This design was run with a modified .lib file in place of the original IHP SG13G2 PDK's. Gate delays, capacitances and power were changed (see the excerpt below), so these are not the results of the original IHP SG13G2. The PDK's .lef, .gds and wire RC files are unchanged.

File: src/rtl/regfile_wb_scheduler.sv
// Register-file scoreboard and write-port scheduler: tracks registers pending a long-latency
// result, stalls hazardous issue, and round-robins two completing units onto one write port.
module regfile_wb_scheduler #(
    parameter int unsigned XLEN = 32
) (
    input  logic            clk,
    input  logic            rst,

    input  logic            issue_valid_i,
    input  logic [4:0]      issue_rs1_addr_i,
    input  logic [4:0]      issue_rs2_addr_i,
    input  logic [4:0]      issue_rd_addr_i,
    input  logic            issue_uses_rs1_i,
    input  logic            issue_uses_rs2_i,
    input  logic            issue_writes_i,
    input  logic            issue_long_i,
    output logic            issue_stall_o,

    input  logic            wb0_valid_i,
    input  logic [4:0]      wb0_rd_addr_i,
    input  logic [XLEN-1:0] wb0_data_i,
    output logic            wb0_ready_o,

    input  logic            wb1_valid_i,
    input  logic [4:0]      wb1_rd_addr_i,
    input  logic [XLEN-1:0] wb1_data_i,
    output logic            wb1_ready_o,

    output logic [4:0]      rf_rd_addr_o,
    output logic [XLEN-1:0] rf_write_data_o,
    output logic            rf_write_en_o,

    output logic [31:0]     busy_o
);

    logic [31:0] busy_q, busy_d;
    logic        last_grant_q;
    logic        grant0, grant1;
    logic        issue_accept, set_busy;

    // Hazard check uses registered busy only; no bypass from the write port.
    always_comb begin
        issue_stall_o = issue_valid_i &
                        ((issue_uses_rs1_i & busy_q[issue_rs1_addr_i]) |
                         (issue_uses_rs2_i & busy_q[issue_rs2_addr_i]) |
                         (issue_writes_i   & busy_q[issue_rd_addr_i]));
        issue_accept  = issue_valid_i & ~issue_stall_o;
        set_busy      = issue_accept & issue_writes_i & issue_long_i & (issue_rd_addr_i != 5'd0);
    end

    // Under contention the unit that did not win last time is granted.
    always_comb begin
        grant0      = wb0_valid_i & (~wb1_valid_i | last_grant_q);
        grant1      = wb1_valid_i & (~wb0_valid_i | ~last_grant_q);
        wb0_ready_o = grant0;
        wb1_ready_o = grant1;
    end

    // Clear for the register just written, then set from issue so set wins on a collision.
    always_comb begin
        busy_d = busy_q;
        if (rf_write_en_o) begin
            busy_d[rf_rd_addr_o] = 1'b0;
        end
        if (set_busy) begin
            busy_d[issue_rd_addr_i] = 1'b1;
        end
        busy_d[0] = 1'b0;
    end

    always_ff @(posedge clk or posedge rst) begin
        if (rst) begin
            busy_q          <= '0;
            last_grant_q    <= 1'b1;
            rf_rd_addr_o    <= '0;
            rf_write_data_o <= '0;
            rf_write_en_o   <= 1'b0;
        end else begin
            busy_q <= busy_d;
            if (grant0) begin
                rf_rd_addr_o    <= wb0_rd_addr_i;
                rf_write_data_o <= wb0_data_i;
                rf_write_en_o   <= (wb0_rd_addr_i != 5'd0);
                last_grant_q    <= 1'b0;
            end else if (grant1) begin
                rf_rd_addr_o    <= wb1_rd_addr_i;
                rf_write_data_o <= wb1_data_i;
                rf_write_en_o   <= (wb1_rd_addr_i != 5'd0);
                last_grant_q    <= 1'b1;
            end else begin
                rf_write_en_o   <= 1'b0;
            end
        end
    end

    assign busy_o = busy_q;

endmodule

File: config.mk
export PLATFORM = ihp-sg13g2
export DESIGN_NAME = regfile_wb_scheduler
export DESIGN_NICKNAME = d
export VERILOG_FILES = /design/src/rtl/regfile_wb_scheduler.sv
export SDC_FILE = /design/constraint.sdc
export NUM_CORES = 1
export LEC_CHECK = 0
export BUFFER_PORTS_ARGS = -buffer_cell sg13g2_buf_2
export CAP_MARGIN = 30
export CORE_UTILIZATION = 53
export DETAILED_ROUTE_END_ITERATION = 8
export GPL_TIMING_DRIVEN = 0
export LIB_FILES = /design/modified/sg13g2_stdcell_typ_1p20V_25C.lib
export PLACE_DENSITY = 0.82
export SLEW_MARGIN = 15
export SYNTH_ARGS = -nofsm -noshare
export SYNTH_HDL_FRONTEND = slang
export SYNTH_SLANG_ARGS = --single-unit
File: constraint.sdc
create_clock -name clk -period 3.6 [get_ports clk]
set_clock_uncertainty 0.2 [all_clocks]
set_input_delay 1.08 -clock clk [delete_from_list [all_inputs] [get_ports clk]]
set_output_delay 1.08 -clock clk [all_outputs]
set_load 0.01 [all_outputs]
File: ihp-sg13g2_excerpts/config.mk
# From ihp-sg13g2/config.mk (excerpt)
# A value set with ?= is a default, which the design's own settings replace.
export DONT_USE_CELLS += \
sg13g2_lgcp_1 \
sg13g2_sighold \
sg13g2_slgcp_1 \
sg13g2_dfrbp_2
export MIN_ROUTING_LAYER    ?= Metal2
export MAX_ROUTING_LAYER    ?= Metal5
File: ihp-sg13g2_excerpts/tech.lef
# From ihp-sg13g2/lef/sg13g2_tech.lef (excerpt)
LAYER Metal2
  TYPE ROUTING ;
  DIRECTION VERTICAL ;
  PITCH 0.48 ;
  WIDTH 0.20 ;
END Metal2
LAYER Metal3
  TYPE ROUTING ;
  DIRECTION HORIZONTAL ;
  PITCH 0.42 ;
  WIDTH 0.20 ;
END Metal3
LAYER Metal4
  TYPE ROUTING ;
  DIRECTION VERTICAL ;
  PITCH 0.48 ;
  WIDTH 0.20 ;
END Metal4
LAYER Metal5
  TYPE ROUTING ;
  DIRECTION HORIZONTAL ;
  PITCH 0.42 ;
  WIDTH 0.20 ;
END Metal5
# From ihp-sg13g2/lef/sg13g2_stdcell.lef (excerpt)
SITE CoreSite
  CLASS CORE ;
  SIZE 0.48 BY 3.78 ;
END CoreSite
File: ihp-sg13g2_excerpts/setRC.tcl
# From ihp-sg13g2/setRC.tcl (excerpt)
# Resistance in kohm and capacitance in pF, per um of wire. Final timing uses extracted values instead.
set_layer_rc -layer Metal2 -resistance 2.53519E-03 -capacitance 1.69121E-04
set_layer_rc -layer Metal3 -resistance 1.54329E-03 -capacitance 1.82832E-04
set_layer_rc -layer Metal4 -resistance 6.31424E-04 -capacitance 1.66454E-04
set_layer_rc -layer Metal5 -resistance 6.84051E-04 -capacitance 8.57431E-05
set_wire_rc -signal -resistance 2.07259E-03 -capacitance 1.73072E-04
set_wire_rc -clock -resistance 2.48603E-03 -capacitance 1.44812E-04
File: ihp-sg13g2_excerpts/modified/cells.lib
/* Modified .lib (not the original IHP SG13G2 values) */
/* An excerpt, not the whole library; the values are the modified ones that the flow read. It holds,
   for a selection of cell families, the type with the most instances after synthesis. Some cells of
   the worst setup path after layout are included. Some of that path's arcs have their delay table,
   with only the index points near the path's slews and loads. Further tables are examples, with
   their first few index points only. Other cells, attributes and tables are omitted. */
/* /design/modified/sg13g2_stdcell_typ_1p20V_25C.lib (modified) */
library (sg13g2_stdcell_typ_1p20V_25C) {
  delay_model : table_lookup;
  capacitive_load_unit (1,pf);
  leakage_power_unit : "1pW";
  time_unit : "1ns";
  voltage_unit : "1V";
  nom_voltage : 1.2;
  power_lut_template (POWER_7x7ds1) {
    variable_1 : input_transition_time;
    variable_2 : total_output_net_capacitance;
  }
  lu_table_template (TIMING_DELAY_7x7ds1) {
    variable_1 : input_net_transition;
    variable_2 : total_output_net_capacitance;
  }
  power_lut_template (passive_POWER_7x1ds1) {
    variable_1 : input_transition_time;
  }
  cell (sg13g2_a21o_1) {
    area : 12.7008;
    cell_leakage_power : 87.0628;
    pin (X) {
      direction : "output";
      function : "((A1*A2)+B1)";
      internal_power () {
        related_pin : "B1";
        rise_power (POWER_7x7ds1) {
          index_1 ("0.0186, 0.0966, 0.174");
          index_2 ("0.001, 0.0234");
          values ( \
            "0.00945745, 0.0100872", \
            "0.00891869, 0.00945312", \
            "0.00892941, 0.00928532" \
          );
        }
      }
    }
    pin (A1) {
      direction : "input";
      capacitance : 0.00201101;
    }
    pin (A2) {
      direction : "input";
      capacitance : 0.00207743;
    }
    pin (B1) {
      direction : "input";
      capacitance : 0.00194741;
    }
  }
  cell (sg13g2_a21oi_2) {
    area : 14.5152;
    pin (Y) {
      direction : "output";
      function : "!((A1*A2)+B1)";
      timing () {
        related_pin : "A1";
        timing_sense : negative_unate;
        timing_type : combinational;
        cell_fall (TIMING_DELAY_7x7ds1) {
          index_1 ("0.0186, 0.0966");
          index_2 ("0.001, 0.0468, 0.078");
          values ( \
            "0.0411477, 0.152337, 0.22552", \
            "0.0726452, 0.200252, 0.273961" \
          );
        }
      }
    }
    pin (A1) {
      direction : "input";
      capacitance : 0.00430165;
    }
    pin (A2) {
      direction : "input";
      capacitance : 0.00449941;
    }
    pin (B1) {
      direction : "input";
      capacitance : 0.00417368;
    }
  }
  cell (sg13g2_and2_1) {
    area : 9.072;
    cell_leakage_power : 67.4289;
    pin (X) {
      direction : "output";
      function : "(A*B)";
    }
    pin (A) {
      direction : "input";
      capacitance : 0.00259341;
    }
    pin (B) {
      direction : "input";
      capacitance : 0.00258684;
    }
  }
  cell (sg13g2_and4_1) {
    area : 14.5152;
    pin (X) {
      direction : "output";
      function : "(A*B*C*D)";
      timing () {
        related_pin : "B";
        timing_sense : positive_unate;
        timing_type : combinational;
        cell_rise (TIMING_DELAY_7x7ds1) {
          index_1 ("0.0186, 0.0966, 0.174");
          index_2 ("0.001, 0.0234");
          values ( \
            "0.14672, 0.242417", \
            "0.180603, 0.276627", \
            "0.207644, 0.305348" \
          );
        }
      }
    }
    pin (A) {
      direction : "input";
      capacitance : 0.00241717;
    }
    pin (B) {
      direction : "input";
      capacitance : 0.00254571;
    }
    pin (C) {
      direction : "input";
      capacitance : 0.00254101;
    }
    pin (D) {
      direction : "input";
      capacitance : 0.00254913;
    }
  }
  cell (sg13g2_buf_1) {
    area : 7.2576;
    cell_leakage_power : 75.0156;
    pin (X) {
      direction : "output";
      function : "A";
    }
    pin (A) {
      direction : "input";
      capacitance : 0.00167491;
    }
  }
  cell (sg13g2_buf_16) {
    area : 45.36;
    pin (X) {
      direction : "output";
      function : "A";
      timing () {
        related_pin : "A";
        timing_sense : positive_unate;
        timing_type : combinational;
        cell_rise (TIMING_DELAY_7x7ds1) {
          index_1 ("0.0186, 0.0966");
          index_2 ("0.001, 0.3744, 0.624");
          values ( \
            "0.064365, 0.149433, 0.200103", \
            "0.107651, 0.194092, 0.244656" \
          );
        }
      }
    }
    pin (A) {
      direction : "input";
      capacitance : 0.0126169;
    }
  }
  cell (sg13g2_buf_8) {
    area : 23.5872;
    pin (X) {
      direction : "output";
      function : "A";
      timing () {
        related_pin : "A";
        timing_sense : positive_unate;
        timing_type : combinational;
        cell_fall (TIMING_DELAY_7x7ds1) {
          index_1 ("0.0186, 0.0966");
          index_2 ("0.001, 0.1872");
          values ( \
            "0.0724969, 0.147872", \
            "0.115228, 0.191994" \
          );
        }
      }
    }
    pin (A) {
      direction : "input";
      capacitance : 0.00633868;
    }
  }
  cell (sg13g2_dfrbpq_1) {
    area : 48.9888;
    cell_leakage_power : 280.784;
    pin (Q) {
      direction : "output";
      function : "IQ";
      timing () {
        related_pin : "CLK";
        timing_sense : non_unate;
        timing_type : rising_edge;
        cell_rise (TIMING_DELAY_7x7ds1) {
          index_1 ("0.0186, 0.0966");
          index_2 ("0.001, 0.0234, 0.039");
          values ( \
            "0.159438, 0.225987, 0.270169", \
            "0.197761, 0.264896, 0.309197" \
          );
        }
      }
    }
    pin (CLK) {
      direction : "input";
      capacitance : 0.00196647;
      internal_power () {
        rise_power (passive_POWER_7x1ds1) {
          index_1 ("0.0186, 0.0966, 0.174");
          values ( \
            "0.0194424, 0.0187625, 0.0188089" \
          );
        }
      }
    }
    pin (D) {
      direction : "input";
      capacitance : 0.00100793;
    }
    pin (RESET_B) {
      direction : "input";
      capacitance : 0.00361153;
    }
    ff (IQ,IQN) {
      clear : "RESET_B'";
      clocked_on : "CLK";
      next_state : "D";
    }
  }
  cell (sg13g2_inv_1) {
    area : 5.4432;
    cell_leakage_power : 45.3623;
    pin (Y) {
      direction : "output";
      function : "!(A)";
      timing () {
        related_pin : "A";
        timing_sense : negative_unate;
        timing_type : combinational;
        cell_rise (TIMING_DELAY_7x7ds1) {
          index_1 ("0.0186, 0.0966, 0.174");
          index_2 ("0.001, 0.0234");
          values ( \
            "0.0300245, 0.123949", \
            "0.0581568, 0.185973", \
            "0.0722106, 0.235104" \
          );
        }
      }
    }
    pin (A) {
      direction : "input";
      capacitance : 0.0029248;
    }
  }
  cell (sg13g2_mux2_1) {
    area : 18.144;
    cell_leakage_power : 130.56;
    pin (X) {
      direction : "output";
      function : "(!S*A0)+(S*A1)";
    }
    pin (A0) {
      direction : "input";
      capacitance : 0.00216883;
    }
    pin (A1) {
      direction : "input";
      capacitance : 0.00225;
    }
    pin (S) {
      direction : "input";
      capacitance : 0.00393924;
    }
  }
  cell (sg13g2_mux4_1) {
    area : 38.1024;
    pin (X) {
      direction : "output";
      function : "(A0*(!S0*!S1))+(A1*(S0*!S1))+(A2*(!S0*S1))+(A3*(S0*S1))";
      timing () {
        related_pin : "A0";
        timing_sense : positive_unate;
        timing_type : combinational;
        cell_fall (TIMING_DELAY_7x7ds1) {
          index_1 ("0.0186, 0.0966, 0.174");
          index_2 ("0.001, 0.0234, 0.039");
          values ( \
            "0.208139, 0.310955, 0.362544", \
            "0.249597, 0.352915, 0.403945", \
            "0.281908, 0.385991, 0.437193" \
          );
        }
      }
    }
    pin (A0) {
      direction : "input";
      capacitance : 0.00217027;
    }
    pin (A1) {
      direction : "input";
      capacitance : 0.0021526;
    }
    pin (A2) {
      direction : "input";
      capacitance : 0.00216922;
    }
    pin (A3) {
      direction : "input";
      capacitance : 0.00221739;
    }
    pin (S0) {
      direction : "input";
      capacitance : 0.00643405;
    }
    pin (S1) {
      direction : "input";
      capacitance : 0.00391408;
    }
  }
  cell (sg13g2_nand3_1) {
    area : 9.072;
    cell_leakage_power : 66.2604;
    pin (Y) {
      direction : "output";
      function : "!(A*B*C)";
    }
    pin (A) {
      direction : "input";
      capacitance : 0.00230382;
    }
    pin (B) {
      direction : "input";
      capacitance : 0.00240759;
    }
    pin (C) {
      direction : "input";
      capacitance : 0.00238334;
    }
  }
  cell (sg13g2_nand4_1) {
    area : 10.8864;
    pin (Y) {
      direction : "output";
      function : "!(A*B*C*D)";
      timing () {
        related_pin : "A";
        timing_sense : negative_unate;
        timing_type : combinational;
        cell_rise (TIMING_DELAY_7x7ds1) {
          index_1 ("0.0186, 0.0966, 0.174");
          index_2 ("0.001, 0.0234, 0.039");
          values ( \
            "0.0256191, 0.0853073, 0.12595", \
            "0.0493738, 0.125958, 0.167828", \
            "0.0611673, 0.158375, 0.204914" \
          );
        }
      }
    }
    pin (A) {
      direction : "input";
      capacitance : 0.00229682;
    }
    pin (B) {
      direction : "input";
      capacitance : 0.00240827;
    }
    pin (C) {
      direction : "input";
      capacitance : 0.00242326;
    }
    pin (D) {
      direction : "input";
      capacitance : 0.00239947;
    }
  }
  cell (sg13g2_nor2b_1) {
    area : 9.072;
    cell_leakage_power : 69.0367;
    pin (Y) {
      direction : "output";
      function : "!(A+!B_N)";
      timing () {
        related_pin : "A";
        timing_sense : negative_unate;
        timing_type : combinational;
        cell_rise (TIMING_DELAY_7x7ds1) {
          index_1 ("0.0186, 0.0966, 0.174");
          index_2 ("0.001, 0.0234, 0.039");
          values ( \
            "0.0469783, 0.223557, 0.34348", \
            "0.077478, 0.270469, 0.390545", \
            "0.0939197, 0.314947, 0.436917" \
          );
        }
      }
    }
    pin (A) {
      direction : "input";
      capacitance : 0.00239725;
    }
    pin (B_N) {
      direction : "input";
      capacitance : 0.00185806;
    }
  }
  cell (sg13g2_o21ai_1) {
    area : 9.072;
    cell_leakage_power : 72.1848;
    pin (Y) {
      direction : "output";
      function : "!((A1+A2)*B1)";
      timing () {
        related_pin : "A1";
        timing_sense : negative_unate;
        timing_type : combinational;
        cell_rise (TIMING_DELAY_7x7ds1) {
          index_1 ("0.0186, 0.0966, 0.174");
          index_2 ("0.001, 0.0234, 0.039");
          values ( \
            "0.0922413, 0.308605, 0.456758", \
            "0.131581, 0.353324, 0.501867", \
            "0.15716, 0.391596, 0.540683" \
          );
        }
      }
      internal_power () {
        related_pin : "B1";
        rise_power (POWER_7x7ds1) {
          index_1 ("0.0186, 0.0966, 0.174");
          index_2 ("0.001, 0.0234, 0.039");
          values ( \
            "0.00167436, 0.0021821, 0.00217457", \
            "0.00152273, 0.00194875, 0.00198728", \
            "0.00166932, 0.00180573, 0.00194054" \
          );
        }
      }
    }
    pin (A1) {
      direction : "input";
      capacitance : 0.00306811;
    }
    pin (A2) {
      direction : "input";
      capacitance : 0.00303995;
    }
    pin (B1) {
      direction : "input";
      capacitance : 0.00292076;
    }
  }
  cell (sg13g2_or2_1) {
    area : 9.072;
    cell_leakage_power : 81.5754;
    pin (X) {
      direction : "output";
      function : "(A+B)";
      timing () {
        related_pin : "A";
        timing_sense : positive_unate;
        timing_type : combinational;
        cell_rise (TIMING_DELAY_7x7ds1) {
          index_1 ("0.0186, 0.0966, 0.174");
          index_2 ("0.001, 0.0234, 0.039");
          values ( \
            "0.0614397, 0.133352, 0.180694", \
            "0.101948, 0.174431, 0.22183", \
            "0.128072, 0.201502, 0.248857" \
          );
        }
      }
    }
    pin (A) {
      direction : "input";
      capacitance : 0.00202437;
    }
    pin (B) {
      direction : "input";
      capacitance : 0.00188364;
    }
  }
  cell (sg13g2_tielo) {
    area : 7.2576;
    cell_leakage_power : 29.5025;
    pin (L_LO) {
      direction : "output";
      function : "0";
    }
  }
}
# results with the modified .lib
---- Cells and area after synthesis, for the excerpt's cell types ----
cells by type
  library cell      count  total area (um2)
  o21ai_1           140    1,270.1
  dfrbpq_1          70     3,429.2
  buf_1             48     348.4
  nand3_1           47     426.4
  a21o_1            37     469.9
  mux2_1            25     453.6
  nand4_1           21     228.6
  mux4_1            14     533.4
  inv_1             14     76.2
  nor2b_1           12     108.9
  buf_16            3      136.1
  buf_8             3      70.8
  and2_1            3      27.2
  and4_1            2      29.0
  or2_1             2      18.1
  tielo             1      7.3
  other types (12)  110    981.5
  total             552    8,614.7

---- Cell delays on the worst setup path of the routed design ----
With extracted wires. A load is pins plus wire; the timer also models wire resistance, so a delay can differ from the table's value at that load.
launch
  path type ............................... input port to output port
  arrival at the input port ............... 1.0800 ns
arcs
  library cell  pins   transitions  input wire delay (ns)  slew at the input (ns)  fanout  output load (pF)  cell delay (ns)  arrival at the output (ns)
  buf_16        A->X   rise->rise   0.0001                 0.0002                  3       0.0248            0.0595           1.1396
  buf_16        A->X   rise->rise   0.0002                 0.0220                  8       0.0472            0.0765           1.2164
  mux2_1        S->X   rise->fall   0.0001                 0.0290                  1       0.0036            0.1960           1.4125
  mux4_1        A0->X  fall->fall   0.0000                 0.0495                  1       0.0111            0.2711           1.6836
  nand4_1       A->Y   fall->rise   0.0002                 0.0830                  1       0.0032            0.0526           1.7364
  and4_1        B->X   rise->rise   0.0000                 0.0394                  2       0.0165            0.2219           1.9583
  and4_1        D->X   rise->rise   0.0003                 0.1031                  1       0.0136            0.2484           2.2070
  a21oi_2       A1->Y  rise->fall   0.0003                 0.0912                  1       0.0146            0.1080           2.3153
  buf_8         A->X   fall->fall   0.0003                 0.0789                  1       0.0202            0.1133           2.4290
at the end point
  arrival time ............................ 2.4294 ns
  required time ........................... 2.3200 ns
  setup slack ............................. -0.1094 ns

# results with the modified .lib
==> summary.md <==
| Metric | Value |
|---|---|
| Area growth from synthesis to layout | `31.51%` |
| Core Util, Final | `71.40%` |
| Min Tclk post-route | `3.709 ns` |
| First-pass GRT wire length | `38330 um` |
| Via count | `5507` |
| Place WS | `-0.2741 ns` |
| CTS Sinks | `70` |
| Syn Inst Count | `552` |
| Largest net degree at the start of global routing | `17` |
| Most common cell after layout, fill and taps aside | `buf_2` |
| CP max stage cell | `mux4_1` |
| Share of the yosys chip area belonging to registers | `39.81%` |
| Worst path cell trace | `buf_16 > buf_16 > mux2_1 > mux4_1 > nand4_1 > and4_1 > and4_1 > a21oi_2 > buf_8` |
| Hold Fails Final Rpt | `0` |
| Worst Path Max Fanout | `8` |
| R2r worst-path depth | `21` |
| Min-delay src | `busy_o[16]` |
| Routed Antenna Nets | `0` |
| DPL Wire Length | `19850 um` |
| Filler cells | `737` |
| Post-route setup slack | `-0.1094 ns` |
| Final global-route overflow total | `0` |
| Max-Cap Viols | `0` |
| Drt initial violations | `473` |
| Final nets | `899` |
| Bufs on Longest Clock Path | `2` |
| Final setup fails | `1` |
| Core Area | `0.01587 mm2` |
| Reg-to-Reg End | `busy_o[11]` |
| CP Data Required Time | `2.32 ns` |
| Crit start category | `input port` |
| Hold Crit Endpoint | `busy_o[16]` |
| Initial antenna violation count | `0` |
| Layout cell share with drive strength beyond 1 | `26.21%` |
| FF+latch area | `0.003429 mm2` |
| CP startpoint | `issue_rs1_addr_i[0]` |
| WL Metal2 | `12380 um` |
| Tot GR Track Use | `12.94%` |
| Avg WL per Cell | `31.77 um` |
| WHS | `0.1749 ns` |
| Syn_nets | `650` |
| Hold Path Stages | `2` |
| Max IR drop VDD | `6030 uV` |
| H-tree depth | `4` |
| Clk pin slew, worst setup/hold paths | `0.03 ns` |
| Via count of the first global-routing pass | `5359` |
| Worst min path class | `flop to flop` |
| Worst slew margin | `81.46%` |
| Buf+Inv Stages, Crit Path | `3` |
| Pins over their fanout limit | `1` |
| Footprint of the multi-input gates | `0.004509 mm2` |
| Metal3 wire length | `11340 um` |
| CTS tree | `done` |
| Die Ht | `162.5 um` |
| Reg2reg start | `busy_o[23]` |
| Static Leak | `209.2 nW` |
| Die ar. | `0.02640 mm2` |
| Chip Width | `162.5 um` |
| Worst skew pair latency | `0.35 ns` |
| Vias per cell | `6.807` |
| Worst Tran Pin Value | `0.4649 ns` |
| Syn_area_per_cell | `15.61 um2` |
| Failing checks | `max-fanout violations, negative setup slack` |
| Row count | `33` |
| RSZ-0062 raised after global routing | `yes` |
| Number of synthesized register bits | `70` |
| Final WL | `25700 um` |
| Post-synth cell types | `28` |
| Synth Cell Area | `0.008615 mm2` |
| Tapcells | `0` |
| Starting density of the core | `54.29%` |
| FMAX | `0.2696 GHz` |
| Drt drc | `0` |
| Num ports | `171` |
| CP top delay family | `simple AND/OR/NAND/NOR gates` |
| Gp weighted congestion | `0.5925` |
| Synth warn | `1` |
| IO Port Bufs | `159` |
| Element type at the critical path end | `primary output` |
| Critical path class | `input port to primary output` |
| PD cells | `381.8 mW/mm2` |
| Delay of the slowest critical-path stage | `0.27 ns` |
| Final period util | `103.0%` |
| Critical Path AT | `2.43 ns` |
| Root Buffer Master | `buf_4` |
| Final Max Slew Viols | `0` |
| Number of iterations in the first detailed-routing pass | `5` |
| R2r setup slk | `0.83 ns` |
| Most frequent cells in the layout | `buf_2, o21ai_1, buf_1` |
| Clock buffer count from CTS | `17` |
| N_diodes | `0` |
| Outcome | `complete, but fails checks` |
| Wire length on Metal4 | `1885 um` |
==> per-layer routing <==
metal	share of wire, %	global-route usage (%)
Metal3	44	20.02
Metal4	7.3	0.5551
Metal5	0.37	0
Metal2	48	32.63
==> how the worst max path moves through the flow <==
stage / to / depth (start not counted)
finish: issue_stall_o / 9
global route: issue_stall_o / 9
CTS: issue_stall_o / 9
detailed placement: issue_stall_o / 9
global placement: issue_stall_o / 8
floorplan: issue_stall_o / 7
==> logic make-up after synthesis <==
| kind of cell | after synthesis | synth area share [%] |
|---|---|---|
| AOI/OAI and AO/OA | 184 | 21.10 |
| buffers and inverters | 72 | 8.003 |
| DFF | 70 | 39.81 |
| muxes | 39 | 11.46 |
| other | 1 | 0.08425 |
| and+or+nand+nor | 186 | 19.55 |
==> synth_stat cells <==
master,instances,area share [%]
buf_4,4,0.67
nand2b_1,43,4.5
nand3_1,47,4.9
nand2_1,31,2.6
nand3b_1,2,0.29
and2_1,3,0.32
inv_1,14,0.88
tielo,1,0.084
buf_1,48,4.0
mux2_1,25,5.3
or4_1,1,0.17
and3_1,1,0.15
mux4_1,14,6.2
nor2b_1,12,1.3
nor2_1,10,0.84
a21o_1,37,5.5
a22oi_1,2,0.25
dfrbpq_1,70,40
and4_1,2,0.34
or2_1,2,0.21
nor3_1,8,0.84
nand4_1,21,2.7
o21ai_1,140,15
a221oi_1,2,0.34
buf_16,3,1.6
nor4_1,3,0.38
a21oi_1,3,0.32
buf_8,3,0.82
==> stage by stage <==
stage	cell area [um2]	TNS (ns)	power, mW	std cells
floorplan	8615	0	3.036	552
finish	11330	-0.1094	4.325	809
CTS	11220	-0.01903	4.270	806
global route	11330	-0.1636	4.450	809
detailed placement	10410	-0.2741	3.502	759
global placement	10060	-0.01754	3.449	711
==> state kept, by name, indices dropped and copies added, names as in the netlist <==
signal           flops
rf_rd_addr_o         5
rf_write_en_o        1
last_grant_q         1
busy_o              31
rf_write_data_o     32
==> power breakdown <==
group | internal, mW | switching, mW
Sequential | 2.36 | 0.184
Clock | 0.564 | 0.185
Combinational | 0.633 | 0.400
Total | 3.56 | 0.768
==> worst min-delay path, stage by stage, from the launching register on <==
cell and delay [ns]:
dfrbpq_1 0.21, o21ai_1 0.07, o21ai_1 0.06
==> what timing repair did <==
item	4_1_cts	5_1_grt
gates resized for setup	19	17
pin swaps	7	7
setup buffers	20	5
hold buffers	0	0
setup endpoints to repair	1	22
==> final cells by class <==
| cell class | instances | share of cell area [%] |
|---|---|---|
| plain buffers | 58 | 6.038 |
| flip-flops and latches | 70 | 30.27 |
| repair buffers | 230 | 18.90 |
| clock buffers | 27 | 4.260 |
| inverters | 14 | 0.6726 |
| tie cells | 1 | 0.06406 |
| multi-input cells | 409 | 39.80 |
Note: power is estimated with default switching activity, not from simulation.
